==> src/rtl/draw_pkg.sv <==
// draw_pkg: shared arbitration constants, FSM state type and 320x240 / 3-bit colour defaults
// for the VGA draw-port arbiter.
package draw_pkg;

    localparam int ARB_FIXED = 0;
    localparam int ARB_RR    = 1;

    localparam int DEF_X_W   = 9;
    localparam int DEF_Y_W   = 9;
    localparam int DEF_CLR_W = 3;
    localparam int DEF_X_MAX = 319;
    localparam int DEF_Y_MAX = 239;

    typedef enum logic {
        IDLE  = 1'b0,
        BURST = 1'b1
    } arb_state_t;

endpackage

==> src/rtl/draw_arb_pick.sv <==
// draw_arb_pick: combinational one-hot request picker, fixed priority (ch0 first) or
// round-robin starting at rr_ptr.
module draw_arb_pick #(
    parameter int NUM_CH = 5,
    parameter int PW     = $clog2(NUM_CH)
) (
    input  logic [NUM_CH-1:0] req,
    input  logic [PW-1:0]     rr_ptr,
    input  logic              rr_mode,
    output logic [NUM_CH-1:0] win_oh,
    output logic [PW-1:0]     win_idx
);

    always_comb begin
        int base;
        int idx;
        win_oh  = '0;
        win_idx = '0;
        base    = rr_mode ? int'(rr_ptr) : 0;
        idx     = 0;
        // Walk from the farthest offset back to the start so the nearest requester wins last.
        for (int k = NUM_CH - 1; k >= 0; k--) begin
            idx = base + k;
            if (idx >= NUM_CH) idx = idx - NUM_CH;
            if (req[idx]) begin
                win_oh      = '0;
                win_oh[idx] = 1'b1;
                win_idx     = PW'(idx);
            end
        end
    end

endmodule

==> src/rtl/draw_port_arbiter.sv <==
// draw_port_arbiter: grants the single VGA pixel-write port to one drawing engine per burst
// and forwards its pixels through a clipped, registered output stage.
module draw_port_arbiter
    import draw_pkg::*;
#(
    parameter int NUM_CH   = 5,
    parameter int X_W      = DEF_X_W,
    parameter int Y_W      = DEF_Y_W,
    parameter int CLR_W    = DEF_CLR_W,
    parameter int X_MAX    = DEF_X_MAX,
    parameter int Y_MAX    = DEF_Y_MAX,
    parameter int ARB_MODE = ARB_FIXED,
    parameter int TIMEOUT  = 1023,
    parameter int IDLE_CLR = 0
) (
    input  logic                    CLOCK_50,
    input  logic                    resetn,
    input  logic [NUM_CH-1:0]       req,
    input  logic [NUM_CH-1:0]       pix_valid,
    input  logic [NUM_CH-1:0]       pix_last,
    input  logic [NUM_CH*X_W-1:0]   pix_x,
    input  logic [NUM_CH*Y_W-1:0]   pix_y,
    input  logic [NUM_CH*CLR_W-1:0] pix_clr,
    output logic [NUM_CH-1:0]       grant,
    output logic [NUM_CH-1:0]       pix_ready,
    output logic                    plot,
    output logic [X_W-1:0]          x,
    output logic [Y_W-1:0]          y,
    output logic [CLR_W-1:0]        colour,
    output logic                    busy,
    output logic                    burst_done,
    output logic                    timeout_err
);

    localparam int PW = $clog2(NUM_CH);
    localparam int CW = (TIMEOUT > 0) ? $clog2(TIMEOUT + 1) : 1;
    localparam logic [X_W-1:0]   XM       = X_W'(X_MAX);
    localparam logic [Y_W-1:0]   YM       = Y_W'(Y_MAX);
    localparam logic [CLR_W-1:0] CLR_IDLE = CLR_W'(IDLE_CLR);
    localparam logic [CW-1:0]    TO_CNT   = CW'(TIMEOUT);

    arb_state_t          state_q, state_d;
    logic [NUM_CH-1:0]   grant_q, grant_d;
    logic [PW-1:0]       rr_ptr_q, rr_ptr_d;
    logic [CW-1:0]       idle_cnt_q, idle_cnt_d;
    logic                plot_q, plot_d;
    logic                done_q, done_d;
    logic                terr_q, terr_d;
    logic [X_W-1:0]      x_q, x_d;
    logic [Y_W-1:0]      y_q, y_d;
    logic [CLR_W-1:0]    colour_q, colour_d;

    logic [NUM_CH-1:0]   win_oh;
    logic [PW-1:0]       win_idx;
    logic [X_W-1:0]      own_x;
    logic [Y_W-1:0]      own_y;
    logic [CLR_W-1:0]    own_clr;
    logic                own_req, acc, acc_last, in_bounds;

    draw_arb_pick #(
        .NUM_CH (NUM_CH),
        .PW     (PW)
    ) u_pick (
        .req     (req),
        .rr_ptr  (rr_ptr_q),
        .rr_mode (ARB_MODE == ARB_RR),
        .win_oh  (win_oh),
        .win_idx (win_idx)
    );

    always_comb begin
        own_x   = '0;
        own_y   = '0;
        own_clr = '0;
        for (int i = 0; i < NUM_CH; i++) begin
            if (grant_q[i]) begin
                own_x   = pix_x[i*X_W +: X_W];
                own_y   = pix_y[i*Y_W +: Y_W];
                own_clr = pix_clr[i*CLR_W +: CLR_W];
            end
        end
    end

    assign own_req   = |(req & grant_q);
    assign acc       = |(pix_valid & grant_q);
    assign acc_last  = |(pix_valid & pix_last & grant_q);
    assign in_bounds = (own_x <= XM) && (own_y <= YM);

    always_comb begin
        state_d    = state_q;
        grant_d    = grant_q;
        rr_ptr_d   = rr_ptr_q;
        idle_cnt_d = idle_cnt_q;
        terr_d     = terr_q;
        done_d     = 1'b0;
        plot_d     = 1'b0;
        if (state_q == IDLE) begin
            idle_cnt_d = '0;
            if (|req) begin
                state_d  = BURST;
                grant_d  = win_oh;
                rr_ptr_d = (win_idx == PW'(NUM_CH - 1)) ? '0 : win_idx + 1'b1;
            end
        end else if (acc_last) begin
            // A last pixel completes normally even if req falls in the same cycle.
            state_d = IDLE;
            grant_d = '0;
            done_d  = 1'b1;
            plot_d  = in_bounds;
        end else if (!own_req) begin
            state_d = IDLE;
            grant_d = '0;
        end else if (acc) begin
            idle_cnt_d = '0;
            plot_d     = in_bounds;
        end else begin
            idle_cnt_d = (idle_cnt_q == '1) ? idle_cnt_q : idle_cnt_q + 1'b1;
            if (TIMEOUT != 0 && idle_cnt_d == TO_CNT) begin
                state_d = IDLE;
                grant_d = '0;
                terr_d  = 1'b1;
            end
        end
        x_d      = plot_d ? own_x : x_q;
        y_d      = plot_d ? own_y : y_q;
        colour_d = plot_d ? own_clr : CLR_IDLE;
    end

    always_ff @(posedge CLOCK_50 or negedge resetn) begin
        if (!resetn) begin
            state_q    <= IDLE;
            grant_q    <= '0;
            rr_ptr_q   <= '0;
            idle_cnt_q <= '0;
            plot_q     <= 1'b0;
            done_q     <= 1'b0;
            terr_q     <= 1'b0;
            x_q        <= '0;
            y_q        <= '0;
            colour_q   <= CLR_IDLE;
        end else begin
            state_q    <= state_d;
            grant_q    <= grant_d;
            rr_ptr_q   <= rr_ptr_d;
            idle_cnt_q <= idle_cnt_d;
            plot_q     <= plot_d;
            done_q     <= done_d;
            terr_q     <= terr_d;
            x_q        <= x_d;
            y_q        <= y_d;
            colour_q   <= colour_d;
        end
    end

    assign grant       = grant_q;
    assign pix_ready   = grant_q;
    assign plot        = plot_q;
    assign x           = x_q;
    assign y           = y_q;
    assign colour      = colour_q;
    assign busy        = (state_q == BURST);
    assign burst_done  = done_q;
    assign timeout_err = terr_q;

endmodule

==> config.mk <==
export PLATFORM = ihp-sg13g2
export DESIGN_NAME = draw_port_arbiter
export DESIGN_NICKNAME = d
export VERILOG_FILES = /design/src/rtl/draw_pkg.sv /design/src/rtl/draw_arb_pick.sv /design/src/rtl/draw_port_arbiter.sv
export SDC_FILE = /design/constraint.sdc
export NUM_CORES = 1
export LEC_CHECK = 0
export ABC_AREA = 1
export BUFFER_PORTS_ARGS = -buffer_cell sg13g2_buf_2
export CORE_UTILIZATION = 35
export CTS_CLUSTER_SIZE = 8
export DETAILED_ROUTE_END_ITERATION = 10
export HOLD_SLACK_MARGIN = 0.02
export PLACE_DENSITY = 0.7
export SLEW_MARGIN = 20
export SYNTH_ARGS = -nofsm -noshare
export SYNTH_HDL_FRONTEND = slang
export SYNTH_HIERARCHICAL = 1
export SYNTH_SLANG_ARGS = --single-unit
==> constraint.sdc <==
create_clock -name CLOCK_50 -period 2.15 [get_ports CLOCK_50]
set_input_delay 0.215 -clock CLOCK_50 [delete_from_list [all_inputs] [get_ports CLOCK_50]]
set_output_delay 0.215 -clock CLOCK_50 [all_outputs]
set_load 0.1 [all_outputs]
Yosys cells after proc, flatten, opt, wreduce, memory -nomap -nowiden
Index checks and enable logic that the tools add are counted.
Word-level totals
  register bits: 40
  input bits: 122
  output and inout port bits: 35
  logic and storage cells: 77
Operators by class
  $add $sub $neg: 1
  $lt $le $gt $ge: 2
  equal/unequal tests: 6
  mux-type cells: 44
  bitwise gates (word level): 6
  reduce and logical (&&, ||, !) cells: 9
Operators with widths (number)
  $mux W9: 10
  $mux W5: 11
  $mux W10: 5
  $and A5 B5 Y5: 4
  $eq A10 B10 Y1 const B: 2
  $reduce_or A5 Y1: 4
  $mux W3: 6
  $mux W1: 12
  $add A10 B1 Y10 const B: 1
  $le A9 B8 Y1 const B: 1
  $le A9 B9 Y1 const B: 1
  $reduce_and A5 Y1: 1
  $ne A4 B2 Y1 const B: 1
  $ne A4 B3 Y1 const B: 1
  $reduce_and A3 Y1: 1
  $ne A2 B1 Y1 const B: 1
  $ne A2 B2 Y1 const B: 1
  $not A1 Y1: 2
  $reduce_and A2 Y1: 1
  $reduce_bool A2 Y1: 1
  $logic_and A1 B1 Y1: 1

Depth between registers and ports, before layout
Gate-level depths: netlist of run 1.
  depth after elaboration: 12
  mapped depth: 21
  mapped depth without buffers: 21

Cells and area by module
Netlist of run 1, hierarchy kept.
By module, submodules not included
  draw_port_arbiter: times used 1, cells an instance 411, area each 5280.4 um2, seq. area each 2106.5 um2
  draw_arb_pick: times used 1, cells an instance 150, area each 1253.7 um2, seq. area each 0.0 um2

Least setup slack after synthesis of run 1
Ideal clock, no wire load.
  path kind: flip-flop to flip-flop
  start: register grant_q[1], in the netlist grant[1]
  end: register x_q[6], in the netlist x[6]
  setup time: 0.122 ns
  arrival: 1.565 ns
  data required time: 2.028 ns
  path slack: 0.463 ns
  stages on the path, launching flop included: 12
  clock period less this slack: 1.687 ns
  cell sequence: dfrbpq_1 -> buf_4 -> buf_2 -> a21oi_1 -> a22oi_1 -> nand2_1 -> a22oi_1 -> nand4_1 -> nand2_1 -> buf_4 -> buf_2 -> o21ai_1
Between the ends
  cells in the longest elaborated chain, start to end: 10
  elaborated cells between the ends (all ways): 21
  classes of those cells: order compare: 2; mux: 12; bitwise: 3; reduce/logical: 4
Ends and longest elaborated chain
  from (decl): RTL line draw_port_arbiter.sv:43  | logic [NUM_CH-1:0] grant_q, grant_d;
  from (signal assigned): RTL line draw_port_arbiter.sv:143  | grant_q <= grant_d;
  $mux W9 (4 in series): RTL line draw_port_arbiter.sv:76  | if (grant_q[i]) begin
  $le A9 B9 Y1 or $le A9 B8 Y1 (tied branches): RTL line draw_port_arbiter.sv:87  | assign in_bounds = (own_x <= XM) && (own_y <= YM);
  $logic_and A1 B1 Y1: RTL line draw_port_arbiter.sv:87
  $mux W1: RTL line draw_port_arbiter.sv:113  | end else if (acc) begin
  $mux W1: RTL line draw_port_arbiter.sv:110  | end else if (!own_req) begin
  $mux W1: RTL line draw_port_arbiter.sv:104  | end else if (acc_last) begin
  $mux W1: RTL line draw_port_arbiter.sv:97  | if (state_q == IDLE) begin
  to (signal assigned): RTL line draw_port_arbiter.sv:138  | x_q <= '0;
  to (signal assigned): RTL line draw_port_arbiter.sv:149  | x_q <= x_d;
  to (decl): RTL line draw_port_arbiter.sv:49  | logic [X_W-1:0] x_q, x_d;
Parallel ways exist; a longest one is shown, timed or not.
A chain may end at the register's enable or synchronous reset.

Worst setup path in the final report of run 1
  start: register grant_q[0], in the netlist grant[0]
  end: register y_q[1], in the netlist y[1]
Between the ends
  cells in the longest elaborated chain, start to end: 11
  elaborated cells between the ends (all ways): 23
  classes of those cells: order compare: 2; mux: 14; bitwise: 3; reduce/logical: 4
Ends and longest elaborated chain
  $mux W9 (5 in series): RTL line draw_port_arbiter.sv:76
  $le A9 B9 Y1 or $le A9 B8 Y1 (tied branches): RTL line draw_port_arbiter.sv:87
  $logic_and A1 B1 Y1: RTL line draw_port_arbiter.sv:87
  $mux W1: RTL line draw_port_arbiter.sv:113
  $mux W1: RTL line draw_port_arbiter.sv:110
  $mux W1: RTL line draw_port_arbiter.sv:104
  $mux W1: RTL line draw_port_arbiter.sv:97
  to (signal assigned): RTL line draw_port_arbiter.sv:150  | y_q <= y_d;
  to (decl): RTL line draw_port_arbiter.sv:50  | logic [Y_W-1:0] y_q, y_d;
Parallel ways exist; a longest one is shown, timed or not.

==> results of run 1 <==
[worst max-delay path, cell delays in order, from the launching register on]
cell      delay (ns)
dfrbpq_1        0.25
inv_1           0.06
nor2_2          0.07
buf_1           0.16
nand2_1         0.08
a22oi_1         0.09
nand2_1         0.08
a22oi_1         0.11
nand4_1         0.13
nand2_1         0.10
buf_1           0.16
buf_1           0.19
nand2_1         0.09
o21ai_1         0.05
[through the flow]
stage | util, % | worst slack (ns) | hold WS, ns
final | 45.3 | 0.406 | 0.225
after detailed placement | 44.4 | 0.408 | 0.269
after CTS | 45.3 | 0.392 | 0.222
after floorplan | - | 0.463 | 0.287
after global placement | 44.4 | 0.496 | 0.267
after global routing | 45.3 | 0.169 | 0.213
[worst max path at each step]
| stage | slack (ns) | to | startpoint |
|---|---|---|---|
| 6_report | 0.41 | y[1] | grant[0] |
| 3_5_place_dp | 0.41 | y[1] | grant[0] |
| 5_1_grt | 0.17 | y[1] | grant[0] |
| 3_3_place_gp | 0.50 | y[0] | grant[0] |
| 2_1_floorplan | 0.46 | x[6] | grant[1] |
| 4_1_cts | 0.39 | y[1] | grant[0] |
[sequential cells by signal, indices dropped and copies added (netlist names)]
register and cells:
idle_cnt_q 10, x 9, grant 5, rr_ptr_q 3
plot 1, busy 1, burst_done 1, timeout_err 1
y 9, colour 3
[cell type report]
class                           count  area (um^2)  share of cell area [%]
Clock buffer                        9          131                    1.60
Clock inverter                      5         27.2                   0.333
Inverter                           74          421                    5.15
Multi-Input combinational cell    415         3760                    46.0
Sequential cell                    43         2110                    25.8
Tie cell                            3         21.8                   0.266
Timing Repair Buffer              196         1710                    20.9
[metal layers]
layer,vias up,part of all wire [%]
Metal4,0,4.4
Metal5,-,0
Metal1,2244,-
Metal2,1930,55
Metal3,141,41
[kinds of logic after synthesis]
group / after synthesis / share of synthesized area (%)
AO/OA/AOI/OAI: 152 / 22.4
XOR/XNOR: 3 / 0.666
buffers and inverters: 102 / 10.2
flip-flops: 43 / 32.2
multiplexers: 10 / 2.78
other: 1 / 0.111
AND/OR/NAND/NOR: 250 / 31.7
[cell usage in the layout, fill, tap and decap left out]
| cell | synthesis | final |
|---|---|---|
| inv_1 | 68 | 73 |
| nand2_2 | 16 | 16 |
| buf_2 | 10 | 156 |
| nand2b_1 | 14 | 14 |
| nor3_1 | 3 | 3 |
| nor2_1 | 20 | 20 |
| o21ai_1 | 76 | 76 |
| nor2_2 | 10 | 10 |
| and2_1 | 3 | 3 |
| xnor2_1 | 3 | 3 |
| nor2b_2 | 5 | 5 |
| inv_4 | 2 | 2 |
| a21oi_1 | 36 | 36 |
| tielo | 1 | 3 |
| a21o_1 | 3 | 3 |
| a22oi_1 | 35 | 35 |
| nand3_1 | 25 | 25 |
| nor2b_1 | 6 | 6 |
| a21oi_2 | 1 | 1 |
| nor3_2 | 1 | 1 |
| inv_2 | 4 | 4 |
| nand2_1 | 140 | 140 |
| and3_1 | 1 | 1 |
| buf_4 | 3 | 9 |
| a221oi_1 | 1 | 1 |
| buf_1 | 15 | 40 |
| nand3b_1 | 2 | 2 |
| mux2_1 | 10 | 10 |
| nand4_1 | 4 | 4 |
| dfrbpq_1 | 43 | 43 |
[power by group through the flow]
stage	combinational (mW)	clock (mW)	sequential, mW
6_report	2.60	0.343	1.49
5_1_grt	2.82	0.383	1.51
2_1_floorplan	1.48	0	2.02
3_3_place_gp	2.48	0	1.50
3_5_place_dp	2.53	0	1.50
4_1_cts	2.53	0.351	1.49
==> impl_results.md, run 1 <==
* Diode count at 0
* Die Ht at 172 um
* Result of the run: complete, no violations
* Number of hold buffers added after CTS at 0
* Clock insertion delay at the later pin of the skew report at 0.23 ns
* Count leader, synth: nand2_1
* DR vias at 4315
* Top cell types by occurrence after synthesis: nand2_1 (140), o21ai_1 (76), inv_1 (68)
* Sum of negative setup slack at 0 ns
* Sort of element at the end of the critical path: flip-flop
* Remaining antenna violation count after routing at 0
* Share of total power in sequential cells at 33.6%
* Avg WL per Cell at 25.5 um
* Proportion of netlist area held by the largest area contributor at 32.2%
* Final design instance area without fill at 8170 um^2
* Share of total power in combinational logic at 58.6%
* Transition time at the pin with the least slew margin at 0.250 ns
* Final setup fails at 0
* Routed WL at 19000 um
* Number of buffers created by CTS at 9
* Largest fanout on the critical path at 8
* Final RePlAce weighted congestion at 0.539
* Area of the mapped netlist at 6540 um^2
* DRT Pass-1 Iters at 5
* Worst R2R Setup Slack at 0.41 ns
* Antenna violations before repair at 0
* Layout cell share with drive strength beyond 1 at 27.4%
* Data required time at the worst endpoint at 2.25 ns
* Max Clock Skew at 0.00701 ns
* Clock Root Buffer: buf_4
* Share of synthesized area occupied by flip-flops and latches at 32.2%
* H-Tree Level Count at 3
* Effective utilization at floorplan at 36.2%
* Worst-case vdd ir drop at 17.0 mV
* Syn Inst Count at 561
* Main area contributors after synthesis: dfrbpq_1 (32%), nand2_1 (16%), o21ai_1 (11%)
* Most Used Layer, Global Route: Metal2
* Pin count of the biggest net entering global routing at 10
* First DRT Iteration DRCs at 261
* Detailed-routed wire length on Metal3 at 7780 um
* Number of instances resized during post-cts repair at 0
* Rows at 35
* Count of port buffers added during placement at 156
* I/O pin count at 157
* Metal4 wire len at 841 um
* Netlist cell types at 30
* First-pass GRT wire length at 28000 um
* Global routing usage on Metal2 at 21.9%
* Global routing usage summed across all routing layers at 8.35%
* Worst reg2reg path endpoint: y[1]
* Internal at 2.31 mW
* Areal power density over the cells at 542 nW/um^2
* Number of warnings printed during yosys synthesis at 4
* Reg-to-Reg Start: grant[0]
* Number of register bits inferred by synthesis at 43
* Overall die area at 29500 um^2
* Metal3 usage at 12.4%
* Post-route total power at 4.43 mW
* Reg2reg path depth at 13
* Clock Pin Slew Worst Setup and Hold Paths at 0.05 ns
* Leading area contributor after synthesis: dfrbpq_1
* Final routed DRC violation total at 0
* # fillers at 1176
* Rel. slew slack at 90.0%
* Layout net count at 864
* Final std cells w/o fill at 745
* Sw Share at 47.7%
* Die W at 172 um
* Shortest clock period the worst path allows after layout at 1.74 ns
* P_leak at 646 nW
* Type of element launching the critical path: flip-flop
* Clock tree from TritonCTS: done
* Area added between synthesis and finish at 25.0%
* MaxCap Viol Count at 0
* Global routing Metal4 resource utilization at 0.169%
* Maximum clock insertion buffer count at 2
* Max-slew violation total from the final report at 0
* Fmax achieved at 573 MHz
* Clock sinks at 43
* Unrepaired setup endpoints after global routing: false
* Post-DP HPWL at 16600 um
* Arrival time reported for the critical path endpoint at 1.84 ns
* Synth Area per Inst at 11.6 um^2
* Vias in the first global route at 4244
* Tightest Hold Check Type: in -> async
* Total gr overflow at 0
* Share of total power in the clock network at 7.7%
* Switching power total at 2.11 mW
* Post-synth top flop: dfrbpq_1
* Setup CP Type: reg -> reg
* Number of placed instances, taps included at 731
* Tap cells at 0
* Pins over their fanout limit at 0
* Core region area at 18000 um^2
* Routed length on Metal2 at 10400 um
* Share of the clock period used by the worst path at 81.1%
* Post-CTS Setup Repair Bufs at 0
* Via density per instance at 5.79
* Placed cell areas at 8010 um^2
* Number of hold-slack violations in the final timing report at 0
Power figures use the tool's default switching activity.
==> run 2, diff against run 1 <==
- PLACE_DENSITY: 0.7 -> 0.72
- clock period: 2.15 -> 1.48 ns (I/O delays scaled with it)
==> run 2 against run 1 <==
Effect of this change:
- total power up 53%
- worst hold slack worse by 0.060 ns
- critical path depth down 2
- sequential share of layout area down 1.4 points
- fmax up 20%
- highest routed layer is now Metal5
==> impl_results.md, run 2 (same netlist as run 1, synthesis figures left out) <==
* Reg-to-Reg Start: idle_cnt_q[0] (was grant[0])
* Type of element launching the critical path: flip-flop (unchanged)
* Detailed-routed wire length on Metal3 at 6860 um (was 7780 um)
* H-Tree Level Count at 3 (unchanged)
* Area added between synthesis and finish at 32.8% (was 25.0%)
* Shortest clock period the worst path allows after layout at 1.45 ns (was 1.74 ns)
* Sort of element at the end of the critical path: flip-flop (unchanged)
* Switching power total at 3.15 mW (was 2.11 mW)
* DRT Pass-1 Iters at 4 (was 5)
* Layout net count at 894 (was 864)
* Setup slack at placement at 0.0345 ns (was 0.408 ns)
* Tightest Hold Check Type: in -> async (unchanged)
* Metal4 wire len at 1040 um (was 841 um)
* Clock Pin Slew Worst Setup and Hold Paths at 0.05 ns (about the same)
* Worst setup path start: idle_cnt_q[0] (was grant[0])
* Die W at 172 um (unchanged)
* First-pass GRT wire length at 27400 um (was 28000 um)
* Worst R2R Setup Slack at 0.03 ns (was 0.41 ns)
* MaxCap Viol Count at 0 (unchanged)
* Highest metal layer with signal wires: Metal5 (was Metal4)
* Number of hold buffers added after CTS at 0 (unchanged)
* I/O pin count at 157 (unchanged)
* First DRT Iteration DRCs at 282 (was 261)
* Clock Root Buffer: buf_4 (unchanged)
* Via density per instance at 5.76 (was 5.79)
* Arrival time reported for the critical path endpoint at 1.56 ns (was 1.84 ns)
* Rows at 35 (unchanged)
* Count of port buffers added during placement at 156 (unchanged)
* Maximum clock insertion buffer count at 2 (unchanged)
* Final core occ at 48.1% (was 45.3%)
* Max reg flops at 10 (unchanged)
* Unrepaired setup endpoints after global routing: true (was false)
* Data required time at the worst endpoint at 1.59 ns (was 2.25 ns)
* Leading cell types in the layout, fill and taps excluded: buf_2 (170), nand2_1 (127), o21ai_1 (76) (was buf_2 (156), nand2_1 (140), o21ai_1 (76))
* Fmax achieved at 688 MHz (was 573 MHz)
* Avg WL per Cell at 24.1 um (was 25.5 um)
* Final RePlAce weighted congestion at 0.493 (was 0.539)
* Die Ht at 172 um (unchanged)
* Core region area at 18000 um^2 (unchanged)
* Final routed DRC violation total at 0 (unchanged)
* Share of total power in sequential cells at 32.0% (was 33.6%)
* Reg2reg path depth at 11 (was 13)
* Tap cells at 0 (unchanged)
* Antenna violations before repair at 0 (unchanged)
* Number of buffers created by CTS at 9 (unchanged)
* Routed WL at 18700 um (was 19000 um)
* Routed length on Metal2 at 10800 um (was 10400 um)
* Internal at 3.61 mW (was 2.31 mW)
* Share of total power in combinational logic at 60.4% (was 58.6%)
* Worst reg2reg path endpoint: grant[3] (was y[1])
* Result of the run: complete, no violations (unchanged)
* Max-slew violation total from the final report at 0 (unchanged)
* Share of total power in the clock network at 7.7% (about the same)
* Register with the most flip-flops: idle_cnt_q (unchanged)
* Worst Slack Setup Final at 0.0264 ns (was 0.406 ns)
* Global routing usage summed across all routing layers at 8.09% (was 8.35%)
* Vias in the first global route at 4207 (was 4244)
* Overall die area at 29500 um^2 (unchanged)
* Effective utilization at floorplan at 36.2% (unchanged)
* Worst-case vdd ir drop at 6.86 mV (was 17.0 mV)
* Largest fanout on the critical path at 5 (was 8)
* Share of the clock period used by the worst path at 98.2% (was 81.1%)
* Areal power density over the cells at 779 nW/um^2 (was 542 nW/um^2)
* Total gr overflow at 0 (unchanged)
* Pin count of the biggest net entering global routing at 10 (unchanged)
* Setup CP Type: reg -> reg (unchanged)
* Most common cell after layout, fill and taps aside: buf_2 (unchanged)
* Max Clock Skew at 0.00521 ns (was 0.00701 ns)
* Worst setup path endpoint: grant[3] (was y[1])
* Remaining antenna violation count after routing at 0 (unchanged)
* Diode count at 0 (unchanged)
* DR vias at 4475 (was 4315)
* Final setup fails at 0 (unchanged)
* Post-DP HPWL at 16000 um (was 16600 um)
* Transition time at the pin with the least slew margin at 0.265 ns (was 0.250 ns)
* Clock tree from TritonCTS: done (unchanged)
* Rel. slew slack at 89.4% (was 90.0%)
* Clock sinks at 43 (unchanged)
* Number of hold-slack violations in the final timing report at 0 (unchanged)
* Layout cell share with drive strength beyond 1 at 32.9% (was 27.4%)
* Sw Share at 46.6% (was 47.7%)
* Pins over their fanout limit at 0 (unchanged)
* P_leak at 622 nW (was 646 nW)
* Clock insertion delay at the later pin of the skew report at 0.23 ns (about the same)
==> run 2: cell types whose count changed in the layout (fill, tap and decap cells not counted), sizes merged <==
cell  before  now
buf      205  237
==> run 2: layout make-up <==
cell class / instances / area (um^2)
clock buffer: 11 / 145
clock inverter: 5 / 27.2
fill: 1162 / 9350
inverter: 74 / 426
multi-input combinational: 415 / 3830
sequential: 43 / 2120
tie: 3 / 21.8
timing repair buffer: 226 / 2110
==> run 2: worst max-delay path: stages (launching register included) <==
cell      delay, ns
dfrbpq_2       0.20
nand3_1        0.13
nor3_2         0.17
nand4_1        0.21
a21oi_1        0.13
nand2_2        0.08
nor2_2         0.07
nand3_1        0.11
nand2_2        0.06
nand2_2        0.08
nand2_1        0.04
nand2_1        0.05
==> run 2: timing repair <==
item                                    CTS  global route
setup buffers                             0             8
endpoints found under the setup margin    0            33
gates resized for setup                   0            37
==> run 2: metal layers <==
layer	global-route usage (%)	up-vias
Metal1	-	2299
Metal2	22.5	1992
Metal5	0	-
Metal4	0.215	2
Metal3	11.0	182
==> run 2: worst min-delay path by stage <==
stage               depth (start not counted)  slack [ns]         end
floorplan                                   0        0.25  burst_done
global placement                            1        0.27        y[8]
detailed placement                          1        0.28        y[8]
CTS                                         1        0.16        x[0]
global route                                1        0.15        y[3]
finish                                      1        0.16        y[3]
==> run 2: through the flow <==
stage | cells | power, mW | hold WS (ns) | instance area (um^2) | setup TNS (ns)
2_1_floorplan | 563 | 5.09 | 0.245 | 6570 | 0
3_3_place_gp | 753 | 5.91 | 0.266 | 8250 | 0
3_5_place_dp | 753 | 5.99 | 0.279 | 8250 | 0
4_1_cts | 769 | 6.51 | 0.156 | 8430 | 0
5_1_grt | 777 | 7.21 | 0.145 | 8680 | -1.55
6_report | 777 | 6.77 | 0.165 | 8680 | 0
==> run 2: power by group through the flow <==
stage               clock network (mW)  logic (mW)  registers (mW)
floorplan                            0        2.15            2.94
global route                     0.584        4.44            2.19
global placement                     0        3.74            2.17
detailed placement                   0        3.81            2.17
finish                           0.519        4.08            2.16
CTS                              0.534        3.82            2.15
